==> src/rtl/keypad_pkg.sv <==
// Shared key codes, press FSM states and bit-vector helpers for the keypad front-end.
package keypad_pkg;

  // Key code = row*4 + col.
  localparam logic [3:0] KEY_1     = 4'h0;
  localparam logic [3:0] KEY_2     = 4'h1;
  localparam logic [3:0] KEY_3     = 4'h2;
  localparam logic [3:0] KEY_START = 4'h3;
  localparam logic [3:0] KEY_4     = 4'h4;
  localparam logic [3:0] KEY_5     = 4'h5;
  localparam logic [3:0] KEY_6     = 4'h6;
  localparam logic [3:0] KEY_B     = 4'h7;
  localparam logic [3:0] KEY_7     = 4'h8;
  localparam logic [3:0] KEY_8     = 4'h9;
  localparam logic [3:0] KEY_9     = 4'hA;
  localparam logic [3:0] KEY_C     = 4'hB;
  localparam logic [3:0] KEY_CLR   = 4'hC;
  localparam logic [3:0] KEY_0     = 4'hD;
  localparam logic [3:0] KEY_OK    = 4'hE;
  localparam logic [3:0] KEY_D     = 4'hF;

  typedef enum logic {
    IDLE = 1'b0,
    HELD = 1'b1
  } press_state_e;

  function automatic logic popcount_is_one(input logic [15:0] v);
    return (v != '0) && ((v & (v - 16'd1)) == '0);
  endfunction

  function automatic logic [3:0] onehot_to_code(input logic [15:0] v);
    logic [3:0] code;
    code = '0;
    for (int unsigned i = 0; i < 16; i++) begin
      if (v[i]) code = 4'(i);
    end
    return code;
  endfunction

endpackage

==> src/rtl/keypad_debounce.sv <==
// Whole-frame debouncer: accepts a 16-bit key snapshot once it has repeated
// DEBOUNCE_FRAMES times in a row.
module keypad_debounce
  import keypad_pkg::*;
#(
  parameter int unsigned DEBOUNCE_FRAMES = 8
) (
  input  logic        clk,
  input  logic        reset,
  input  logic [15:0] frame,
  input  logic        frame_done,
  output logic [15:0] deb,
  output logic        deb_upd
);

  localparam int unsigned CW = $clog2(DEBOUNCE_FRAMES + 1);
  localparam logic [CW-1:0] CNT_MAX = CW'(DEBOUNCE_FRAMES);

  logic [15:0]   prev_q, prev_d;
  logic [CW-1:0] cnt_q, cnt_d;
  logic [15:0]   deb_q, deb_d;
  logic          upd_q, upd_d;

  always_comb begin
    prev_d = prev_q;
    cnt_d  = cnt_q;
    deb_d  = deb_q;
    upd_d  = 1'b0;
    if (frame_done) begin
      prev_d = frame;
      if (frame == prev_q) begin
        cnt_d = (cnt_q == CNT_MAX) ? CNT_MAX : cnt_q + CW'(1);
      end else begin
        cnt_d = '0;
      end
      if (cnt_d == CNT_MAX) begin
        deb_d = frame;
        upd_d = 1'b1;
      end
    end
  end

  always_ff @(posedge clk) begin
    if (reset) begin
      prev_q <= '0;
      cnt_q  <= '0;
      deb_q  <= '0;
      upd_q  <= 1'b0;
    end else begin
      prev_q <= prev_d;
      cnt_q  <= cnt_d;
      deb_q  <= deb_d;
      upd_q  <= upd_d;
    end
  end

  assign deb     = deb_q;
  assign deb_upd = upd_q;

endmodule

==> src/rtl/keypad_scan_debounce.sv <==
// 4x4 matrix keypad scanner with whole-frame debounce and one-pulse-per-press
// outputs for the password-lock FSM.
module keypad_scan_debounce
  import keypad_pkg::*;
#(
  parameter int unsigned SCAN_DIV        = 1000,
  parameter int unsigned DEBOUNCE_FRAMES = 8
) (
  input  logic       clk,
  input  logic       reset,
  input  logic [3:0] col_n,
  output logic [3:0] row_n,
  output logic       in1,
  output logic       in2,
  output logic       in3,
  output logic       in4,
  output logic       in5,
  output logic       in6,
  output logic       in7,
  output logic       in8,
  output logic       in9,
  output logic       in0,
  output logic       ok,
  output logic       clr,
  output logic       start,
  output logic       key_valid,
  output logic [3:0] key_code
);

  localparam int unsigned DW = $clog2(SCAN_DIV);
  localparam logic [DW-1:0] DWELL_LAST = DW'(SCAN_DIV - 1);

  logic [3:0]    col_meta_q, col_meta_d;
  logic [3:0]    col_sync_q, col_sync_d;
  logic [DW-1:0] dwell_q, dwell_d;
  logic [1:0]    row_q, row_d;
  logic [15:0]   frame_q, frame_d;
  logic          frame_done;

  press_state_e  state_q, state_d;
  logic [3:0]    key_code_q, key_code_d;
  logic          key_valid_q, key_valid_d;

  logic [15:0]   deb;
  logic          deb_upd;

  // Synchronizer and row scanner.
  always_comb begin
    col_meta_d = col_n;
    col_sync_d = col_meta_q;
    dwell_d    = dwell_q + DW'(1);
    row_d      = row_q;
    frame_d    = frame_q;
    frame_done = 1'b0;
    if (dwell_q == DWELL_LAST) begin
      dwell_d                       = '0;
      row_d                         = row_q + 2'd1;
      frame_d[{row_q, 2'b00} +: 4]  = ~col_sync_q;
      frame_done                    = (row_q == 2'd3);
    end
  end

  // The debouncer sees the frame including the r3 sample taken this cycle.
  keypad_debounce #(
    .DEBOUNCE_FRAMES(DEBOUNCE_FRAMES)
  ) u_debounce (
    .clk       (clk),
    .reset     (reset),
    .frame     (frame_d),
    .frame_done(frame_done),
    .deb       (deb),
    .deb_upd   (deb_upd)
  );

  // Press FSM: one pulse per debounced single-key press, re-armed only by a debounced release.
  always_comb begin
    state_d     = state_q;
    key_code_d  = key_code_q;
    key_valid_d = 1'b0;
    if (deb_upd) begin
      unique case (state_q)
        IDLE: begin
          if (popcount_is_one(deb)) begin
            key_valid_d = 1'b1;
            key_code_d  = onehot_to_code(deb);
            state_d     = HELD;
          end else if (deb != '0) begin
            state_d = HELD;
          end
        end
        HELD: begin
          if (deb == '0) state_d = IDLE;
        end
        default: state_d = IDLE;
      endcase
    end
  end

  always_ff @(posedge clk) begin
    if (reset) begin
      col_meta_q  <= '1;
      col_sync_q  <= '1;
      dwell_q     <= '0;
      row_q       <= '0;
      frame_q     <= '0;
      state_q     <= IDLE;
      key_code_q  <= '0;
      key_valid_q <= 1'b0;
    end else begin
      col_meta_q  <= col_meta_d;
      col_sync_q  <= col_sync_d;
      dwell_q     <= dwell_d;
      row_q       <= row_d;
      frame_q     <= frame_d;
      state_q     <= state_d;
      key_code_q  <= key_code_d;
      key_valid_q <= key_valid_d;
    end
  end

  assign row_n     = ~(4'b0001 << row_q);
  assign key_valid = key_valid_q;
  assign key_code  = key_code_q;

  assign in1   = key_valid_q && (key_code_q == KEY_1);
  assign in2   = key_valid_q && (key_code_q == KEY_2);
  assign in3   = key_valid_q && (key_code_q == KEY_3);
  assign in4   = key_valid_q && (key_code_q == KEY_4);
  assign in5   = key_valid_q && (key_code_q == KEY_5);
  assign in6   = key_valid_q && (key_code_q == KEY_6);
  assign in7   = key_valid_q && (key_code_q == KEY_7);
  assign in8   = key_valid_q && (key_code_q == KEY_8);
  assign in9   = key_valid_q && (key_code_q == KEY_9);
  assign in0   = key_valid_q && (key_code_q == KEY_0);
  assign ok    = key_valid_q && (key_code_q == KEY_OK);
  assign clr   = key_valid_q && (key_code_q == KEY_CLR);
  assign start = key_valid_q && (key_code_q == KEY_START);

endmodule

==> config.mk <==
export PLATFORM = asap7
export DESIGN_NAME = keypad_scan_debounce
export DESIGN_NICKNAME = d
export VERILOG_FILES = /design/src/rtl/keypad_pkg.sv /design/src/rtl/keypad_debounce.sv /design/src/rtl/keypad_scan_debounce.sv
export SDC_FILE = /design/constraint.sdc
export NUM_CORES = 1
export LEC_CHECK = 0
export BUFFER_PORTS_ARGS = -buffer_cell BUFx2_ASAP7_75t_R
export CAP_MARGIN = 20
export CELL_PAD_IN_SITES_DETAIL_PLACEMENT = 0
export CELL_PAD_IN_SITES_GLOBAL_PLACEMENT = 1
export CORE_UTILIZATION = 45
export CORNER = TC
export CTS_CLUSTER_SIZE = 25
export DETAILED_ROUTE_END_ITERATION = 12
export GPL_TIMING_DRIVEN = 0
export MAX_ROUTING_LAYER = M5
export PLACE_DENSITY = 0.85
export REMOVE_ABC_BUFFERS = 1
export SLEW_MARGIN = 15
export SYNTH_ARGS = -nofsm -noshare
export SYNTH_HDL_FRONTEND = slang
export SYNTH_SLANG_ARGS = --single-unit
==> constraint.sdc <==
# times in ps, capacitances in fF
create_clock -name clk -period 451 [get_ports clk]
set_input_delay 90.2 -clock clk [delete_from_list [all_inputs] [get_ports clk]]
set_output_delay 90.2 -clock clk [all_outputs]
set_load 2 [all_outputs]
==> results.md, run 1 <==
* Fin util at 48.59%
* Cell Pwr Density at 4809 mW/mm2
* Synth-to-Final Area Change at 5.751%
* ANT nets after route at 0
* Total clock sinks at 79
* CTS tree: built
* Top-area cell type share of the netlist area at 32.22%
* Mapped Cells at 580
* Critical path arrival at 504 ps
* Layout Cells excl Fill at 679
* Synth async-reset ratio at 0%
* Vias in the first global route at 4770
* Pre-CTS WS at -116.9 ps
* Crit-path max FO at 18
* Initial Utilization at 45.95%
* Post-layout minimum cycle time at 443.7 ps
* IO buf count at 27
* Crit path launch type: register
* Leading area contributor after synthesis: DFFHQNx1
* Hold Crit Class: in2reg
* Chip height at 14.61 um
* Slew Viols, Final at 0
* Clk root buf: BUFx4
* Cell variety after synth at 50
* RSZ-0062 raised after global routing: false
* FF+latch count, synth at 79
* DRT iter0 DRCs at 182
* Crit. End Element: register
* YS warnings at 1
* Placed Instances at 658
* Io pins at 28
* Routed WL per cell at 2.171 um
* Seq/Total Area, Yosys at 32.22%
* Max_cap viols at 0
* All-Layer GR Usage at 11.10%
* Setup violations, final at 0
* CP Data Required Time at 511 ps
* Buffers and inverters on the worst path at 0
* CTS buffer count at 9
* Area fraction in compound gates after synthesis at 26.61%
* Diode count at 0
* Skew-Pair Late Insertion Delay at 65 ps
* Post-detail-place hpwl at 1068 um
* Ys flop type: DFFHQNx1
* Vias per cell at 7.753
* Adder-Cell Fraction of Synth Area at 0.5506%
* Share of cells above drive strength 1 at 34.58%
* Final WS setup at 7.255 ps
* Placeable Area at 155.6 um2
* Area of the multi-input gates at 42.69 um2
* Final hold vios at 0
* Mean post-synth cell area at 0.1233 um2
* Die width at 14.61 um
* Fin area at 75.61 um2
* Status: finished clean
* Routed WL at 1474 um
* Commonest cells in the netlist: 79 x DFFHQNx1, 57 x INVx1, 39 x AND3x1
* CP max stage delay at 78 ps
* Congestion Overflow GR at 0
* Largest net degree at the start of global routing at 37
* Pleak at 79.35 nW
* Pre-antenna DRT Iters at 2
* M3 wire length at 711 um
* CTS Buffer Depth at 2
* Cell Rows at 46
* Gpl congestion at 0.6477
* Fmax at 2.254 GHz
* Most common cell in the netlist: DFFHQNx1
* Setup CP Type: reg2reg
* Residual DRC at 0
* First-pass GRT wire length at 2333 um
* DR WL M4 at 127 um
* Clock skew at 4.300 ps
* Xor/xnor share of the synthesized area at 2.019%
* Post-DP Area at 73.00 um2
* Top post-synthesis cells by area: DFFHQNx1 32%, OA211x2 5.4%, AND3x1 4.8%
* Worst-Margin Slew at 196.1 ps
* FF+latch area at 23.07 um2
* Relative slew margins at 38.71%
* M2 Wirelength at 611 um
* Vias at 5264
* CP max-delay cell: DFFHQNx1
* Largest family of logic cells by synthesized area: simple AND/OR/NAND/NOR gates
* Fin Setup TNS at 0 ps
* Hold buffers post-CTS at 0
* Tcrit/Tclk final at 98.39%
* H-tree depth at 3
* Post-Syn Area at 71.50 um2
* Fillcell total at 788
* VDD IR max at 1.279 mV
* Clock-pin slew on the worst setup and hold paths at 25 ps
* Critical path, cell by cell: NOR3x2, AND4x2, NAND2x2, AO221x1, OR5x1, OR4x2, OR3x2, AO21x2
* Die Area at 213.3 um2
* Fin nets at 589
* Simple-gate share of the synthesized area at 30.12%
* Delay-heaviest family, CP: simple AND/OR/NAND/NOR gates
==> timing repair <==
action / 4_1_cts / 5_1_grt
gates resized for setup: 8 / 0
setup buffers: 5 / 0
endpoints found under the setup margin: 21 / 0
==> placed cells by master, fill, tap and decap left out, drive strengths merged, types with 9 or more instances in the layout <==
cell    count
AND5        9
AO21       44
OA211      33
OAI21      11
AND3       40
BUF        48
INV        60
AND4       29
NOR2       37
OR2        12
DFFHQN     79
AND2       31
OA21       24
OR3        17
NAND2      39
==> layout make-up <==
type | count | share of cell area, %
multi-input combinational | 400 | 56.46
sequential | 79 | 30.51
timing repair buffer | 34 | 3.567
tap | 92 | 3.548
inverter | 59 | 3.490
clock buffer | 14 | 2.333
clock inverter | 1 | 0.09641
==> metal layers <==
metal | vias up | global-route usage, % | share of wire [%]
M7 | - | - | 0
M6 | 0 | - | 0
M4 | 18 | 2.150 | 8.6
M5 | 0 | 2.202 | 1.6
M2 | 2899 | 20.40 | 41
M3 | 270 | 16.68 | 48
M1 | 2077 | - | -
==> power breakdown <==
part           internal (W)  leakage, nW  switching [W]
logic            0.00000416         59.6     0.00000572
registers          0.000207         17.4     0.00000264
clock network     0.0000725         2.34      0.0000711
==> worst paths after layout <==
check	startpoint	endpoint	slack [ps]	depth (start not counted)
max	dwell_q[0]	u_debounce.deb[3]	7	8
min reg2reg	col_meta_q[2]	col_sync_q[2]	46	1
max reg2reg	dwell_q[0]	u_debounce.deb[3]	7	8
min	col_n[3]	col_meta_q[3]	45	2
==> stage by stage <==
step | hold WS (ps) | power (W)
after global routing | 40.00 | 0.0003724
after CTS | 43.34 | 0.0003653
after floorplan | 45.68 | 0.0002241
after global placement | 45.76 | 0.0002280
final | 45.06 | 0.0003636
after detailed placement | 46.35 | 0.0002288
==> flip-flops by register name (all words and copies together), names as in the netlist <==
signal	flops
u_debounce.prev_q	16
u_debounce.cnt_q	4
u_debounce.deb_upd	1
dwell_q	10
key_code	4
row_q	2
u_debounce.deb	16
col_sync_q	4
frame_q	16
state_q	1
key_valid	1
col_meta_q	4
==> logic make-up after synthesis <==
logic type | after synthesis
AND/OR/NAND/NOR | 229
adder cells (fa/ha/maj) | 3
flip-flops | 79
AO/OA/AOI/OAI | 158
buffers and inverters | 102
XOR/XNOR | 9
No activity file was read; power rests on OpenSTA's default activity.
==> run 2: changes to the inputs <==
==> constraint.sdc (replaced) <==
# times in ps, capacitances in fF
create_clock -name clk -period 451 [get_ports clk]
set_input_delay 45.1 -clock clk [delete_from_list [all_inputs] [get_ports clk]]
set_output_delay 45.1 -clock clk [all_outputs]
set_load 2 [all_outputs]
==> run 2 against run 1 <==
  * Power increased by 0.14%
  * Routed wire length increased by 0.20%
  * Sequential cell count unchanged
==> results.md, run 2 (same netlist as run 1, synthesis figures left out) <==
* Status: finished clean
* All-Layer GR Usage at 11.13%
* Congestion Overflow GR at 0
* First-pass GRT wire length at 2339 um
* CP max stage delay at 78 ps
* Clock-pin slew on the worst setup and hold paths at 25 ps
* Crit-path max FO at 18
* Hold Crit Class: in2reg
* Skew-Pair Late Insertion Delay at 65 ps
* Critical path, cell by cell: NOR3x2, AND4x2, NAND2x2, AO221x1, OR5x1, OR4x2, OR3x2, AO21x2
* Worst R2R Path Depth at 8
* Routed WL at 1477 um
* Cell count along the critical path at 8
* CTS tree: built
* Worst-Margin Slew at 195.5 ps
* Crit path launch type: register
* Critical path arrival at 502 ps
* Placeable Area at 155.6 um2
* Vias at 5283
* Die Area at 213.3 um2
* Buffers and inverters on the worst path at 0
* Fin nets at 593
* Worst setup path start: dwell_q[0]
* Io pins at 28
* Cell Pwr Density at 4797 mW/mm2
* Largest net degree at the start of global routing at 37
* Initial Utilization at 45.95%
* H-tree depth at 3
* Die width at 14.61 um
* Commonest non-fill, non-tap cell in the layout: DFFHQNx1
* Synth-to-Final Area Change at 6.159%
* Post-detail-place hpwl at 1068 um
* VDD IR max at 1.271 mV
* Pre-antenna DRT Iters at 4
* Routed WL per cell at 2.163 um
* Delay-heaviest family, CP: simple AND/OR/NAND/NOR gates
* Commonest non-fill, non-tap cells in the layout: 77 x DFFHQNx1, 56 x INVx1, 38 x AND3x1, 37 x NAND2x1, 37 x NOR2x1
* Cell Rows at 46
* Fin Setup TNS at 0 ps
* IO buf count at 27
* Final hold vios at 0
* Max_cap viols at 0
* FF-to-FF Start: dwell_q[0]
* Total clock sinks at 79
* Crit. End Element: register
* Fmax at 2.262 GHz
* CTS Buffer Depth at 2
* Setup violations, final at 0
* R2r endpoint: u_debounce.deb[3]
* Total Power at 0.0003641 W
* RSZ-0062 raised after global routing: false
* Diode count at 0
* ANT nets after route at 0
* Pleak at 79.62 nW
* Slew Viols, Final at 0
* Chip height at 14.61 um
* Share of cells above drive strength 1 at 35.03%
* Post-layout minimum cycle time at 442.0 ps
* Residual DRC at 0
* CP Data Required Time at 511 ps
* End of the critical path: u_debounce.deb[3]
* Vias in the first global route at 4788
* Gpl congestion at 0.6477
* Vias per cell at 7.735
* DRT iter0 DRCs at 196
* Tcrit/Tclk final at 98.01%
* Clk root buf: BUFx4
* CP max-delay cell: DFFHQNx1
* Clock skew at 4.065 ps
* Relative slew margins at 38.91%
* Worst R2R Setup Slack at 9 ps
* CTS buffer count at 9
* Setup CP Type: reg2reg
## run 2: cell count changes in the layout (fill, tap and decap cells not counted)
cell | previous run | this run
BUFx2 | 27 | 31
## run 2: worst min path at each step
stage	startpoint	slack (ps)	cells past startpoint	end
floorplan	reset	41	1	key_code[1]
global placement	col_meta_q[1]	46	1	col_sync_q[1]
detailed placement	col_meta_q[2]	46	1	col_sync_q[2]
global route	col_n[0]	12	3	col_meta_q[0]
finish	col_n[3]	17	3	col_meta_q[3]
CTS	col_n[0]	15	3	col_meta_q[0]
## run 2: timing repair
action	CTS	global route
hold endpoints to repair	4	0
endpoints found under the setup margin	21	0
setup buffers	5	0
gates resized for setup	8	0
hold buffers	4	0
## run 2: worst register-to-register path, delay by kind of cell (launching register included)
family             cells  stage delay, ps
and+or+nand+nor        6             284
AOI/OAI and AO/OA      2              76
DFF                    1              78
## run 2: cell type report
cell class / count / area [um2]
Fill cell: 791 / 79.69
Multi-Input combinational cell: 400 / 42.69
Sequential cell: 79 / 23.07
Timing Repair Buffer: 38 / 2.989
Tap cell: 92 / 2.683
Inverter: 59 / 2.639
Clock buffer: 14 / 1.764
Clock inverter: 1 / 0.07290
## run 2: where the power goes
| group | switching (W) | leakage [nW] | internal (W) |
|---|---|---|---|
| clock network | 0.0000710 | 2.34 | 0.0000725 |
| logic | 0.00000586 | 59.9 | 0.00000459 |
| registers | 0.00000264 | 17.4 | 0.000207 |
| total | 0.0000795 | 79.6 | 0.000285 |
## run 2: through the flow
step           hold slack, ps  cells  setup WS [ps]  cell area, um2  utilization, %
2_1_floorplan           40.79    537         -42.48           68.06               -
6_report                16.63    683          8.978           75.90           48.78
4_1_cts                 15.00    683          12.23           75.90           48.78
5_1_grt                 12.22    683          1.310           75.90           48.78
3_5_place_dp            46.35    658         -116.9           73.00           46.92
3_3_place_gp            45.76    656         -110.4           72.71           46.73
## run 2: metal layers
layer  wire length (um)  global-route usage, %  share of wire (%)
M2                  606                  20.34                 41
M3                  713                  16.76                 48
M4                  133                  2.225                9.0
M5                   23                  2.202                1.6
M6                    0                      -                  0
M7                    0                      -                  0
==> run 3: changes to the inputs <==
RECOVER_POWER = 100   (was not set)
==> run 3 against run 2 <==
  * Final cell count unchanged
  * Critical path depth unchanged
  * First-iteration DRC count down 8.2%
  * Clock skew about the same
  * Non-clock buffer count unchanged
  * Clock power about the same
  * Register-to-register slack about the same
  * Utilization down 0.11 points
  * Sequential power about the same
  * Routed wire length down 0.14%
  * Largest cell class unchanged
==> results.md, run 3 (same netlist as run 1, synthesis figures left out) <==
* Status: finished clean
* H-tree depth at 3
* Worst-Margin Slew at 196.2 ps
* Clock skew at 4.044 ps
* Fillcell total at 794
* Post-layout minimum cycle time at 442.2 ps
* Tcrit/Tclk final at 98.04%
* R2r endpoint: u_debounce.deb[3]
* Clock-pin slew on the worst setup and hold paths at 25 ps
* FF-to-FF Start: dwell_q[0]
* Cell Rows at 46
* Routed WL at 1475 um
* Hold path depth at 3
* Pre-antenna DRT Iters at 4
* Slew Viols, Final at 0
* Post-detail-place hpwl at 1068 um
* Fin nets at 593
* Skew-Pair Late Insertion Delay at 65 ps
* CTS buffer count at 9
* Total Power at 0.0003635 W
* Setup violations, final at 0
* Pleak at 79.23 nW
* Relative slew margins at 38.70%
* Max_cap viols at 0
* Pre-CTS WS at -116.9 ps
* Initial Utilization at 45.95%
* Synth-to-Final Area Change at 5.914%
* CTS Buffer Depth at 2
* Fin Setup TNS at 0 ps
* Residual DRC at 0
* Area of the multi-input gates at 42.69 um2
* Commonest non-fill, non-tap cell in the layout: DFFHQNx1
* Final hold vios at 0
* Chip height at 14.61 um
* Worst R2R Path Depth at 8
* First-pass GRT wire length at 2339 um
* VDD IR max at 1.270 mV
* Setup CP Type: reg2reg
* Routed WL per cell at 2.160 um
* Crit path launch type: register
* Post-DP Area at 73.00 um2
* Min-delay src: col_n[3]
* Die width at 14.61 um
* DR WL M4 at 134 um
* Diode count at 0
* Final WS setup at 8.819 ps
* DRT iter0 DRCs at 180
* Vias at 5273
* Gpl congestion at 0.6477
* Crit-path max FO at 18
* Clk root buf: BUFx4
* Fmax at 2.262 GHz
* Critical path arrival at 503 ps
* M3 wire length at 713 um
* CTS tree: built
* M2 Wirelength at 603 um
* Share of cells above drive strength 1 at 34.86%
* Crit. End Element: register
* Congestion Overflow GR at 0
* Io pins at 28
* Cell Pwr Density at 4800 mW/mm2
* Die Area at 213.3 um2
* All-Layer GR Usage at 11.13%
* Hold EP: col_meta_q[3]
* Fin area at 75.73 um2
* FF+latch area at 23.07 um2
* Vias in the first global route at 4788
* ANT nets after route at 0
* Hold Crit Class: in2reg
* Largest net degree at the start of global routing at 37
* Worst R2R Setup Slack at 9 ps
* RSZ-0062 raised after global routing: false
* Vias per cell at 7.720
* Total clock sinks at 79
* Placed Instances at 658
* Layout Cells excl Fill at 683
* CP Data Required Time at 512 ps
* Placeable Area at 155.6 um2
* Commonest non-fill, non-tap cells in the layout: 77 x DFFHQNx1, 57 x INVx1, 38 x AND3x1, 37 x NAND2x1, 37 x NOR2x1
* IO buf count at 27
## run 3: final cells by class
| cell class | instances | area share [%] |
|---|---|---|
| clock inverter | 1 | 0.09626 |
| tap | 92 | 3.543 |
| sequential | 79 | 30.46 |
| inverter | 59 | 3.466 |
| clock buffer | 14 | 2.330 |
| multi-input combinational | 400 | 56.37 |
| timing repair buffer | 38 | 3.735 |
## run 3: what timing repair did
action	CTS	global route
endpoints found under the hold margin	4	0
endpoints found under the setup margin	21	0
setup buffers	5	0
gates resized for setup	8	0
hold buffers	4	0
## run 3: per-layer routing
layer,vias up,part of all wire [%],track usage (%)
M6,0,0,-
M4,20,9.1,2.225
M1,2085,-,-
M2,2891,41,20.34
M3,277,48,16.76
M7,-,0,-
M5,0,1.6,2.202
## run 3: worst max-delay path, cell delays in order, from the launching register on
cell      delay, ps
DFFHQNx1         78
NOR3x2           28
AND4x2           59
NAND2x2          40
AO221x1          38
OR5x1            47
OR4x2            54
OR3x2            54
AO21x2           35
## run 3: power breakdown
group | internal (W) | total (W) | switching [W] | leakage, nW
clock network | 0.0000725 | 0.000143 | 0.0000709 | 2.34
logic | 0.00000421 | 0.0000101 | 0.00000578 | 59.5
registers | 0.000207 | 0.000210 | 0.00000263 | 17.4
total | 0.000284 | 0.000364 | 0.0000793 | 79.2
## run 3: metrics by stage
stage	hold slack (ps)	utilization, %
3_3_place_gp	45.76	46.73
3_5_place_dp	46.35	46.92
6_report	16.32	48.67
5_1_grt	12.22	48.67
2_1_floorplan	40.79	-
4_1_cts	15.00	48.78
## run 3: worst max path at each step
stage                           from                   to  slack [ps]
final                     dwell_q[0]    u_debounce.deb[3]           9
after global routing      dwell_q[0]    u_debounce.deb[3]           1
after CTS                 dwell_q[0]    u_debounce.deb[3]          12
after detailed placement  dwell_q[8]  u_debounce.cnt_q[0]        -117
after global placement    dwell_q[8]  u_debounce.cnt_q[0]        -110
after floorplan           dwell_q[8]  u_debounce.cnt_q[0]         -42
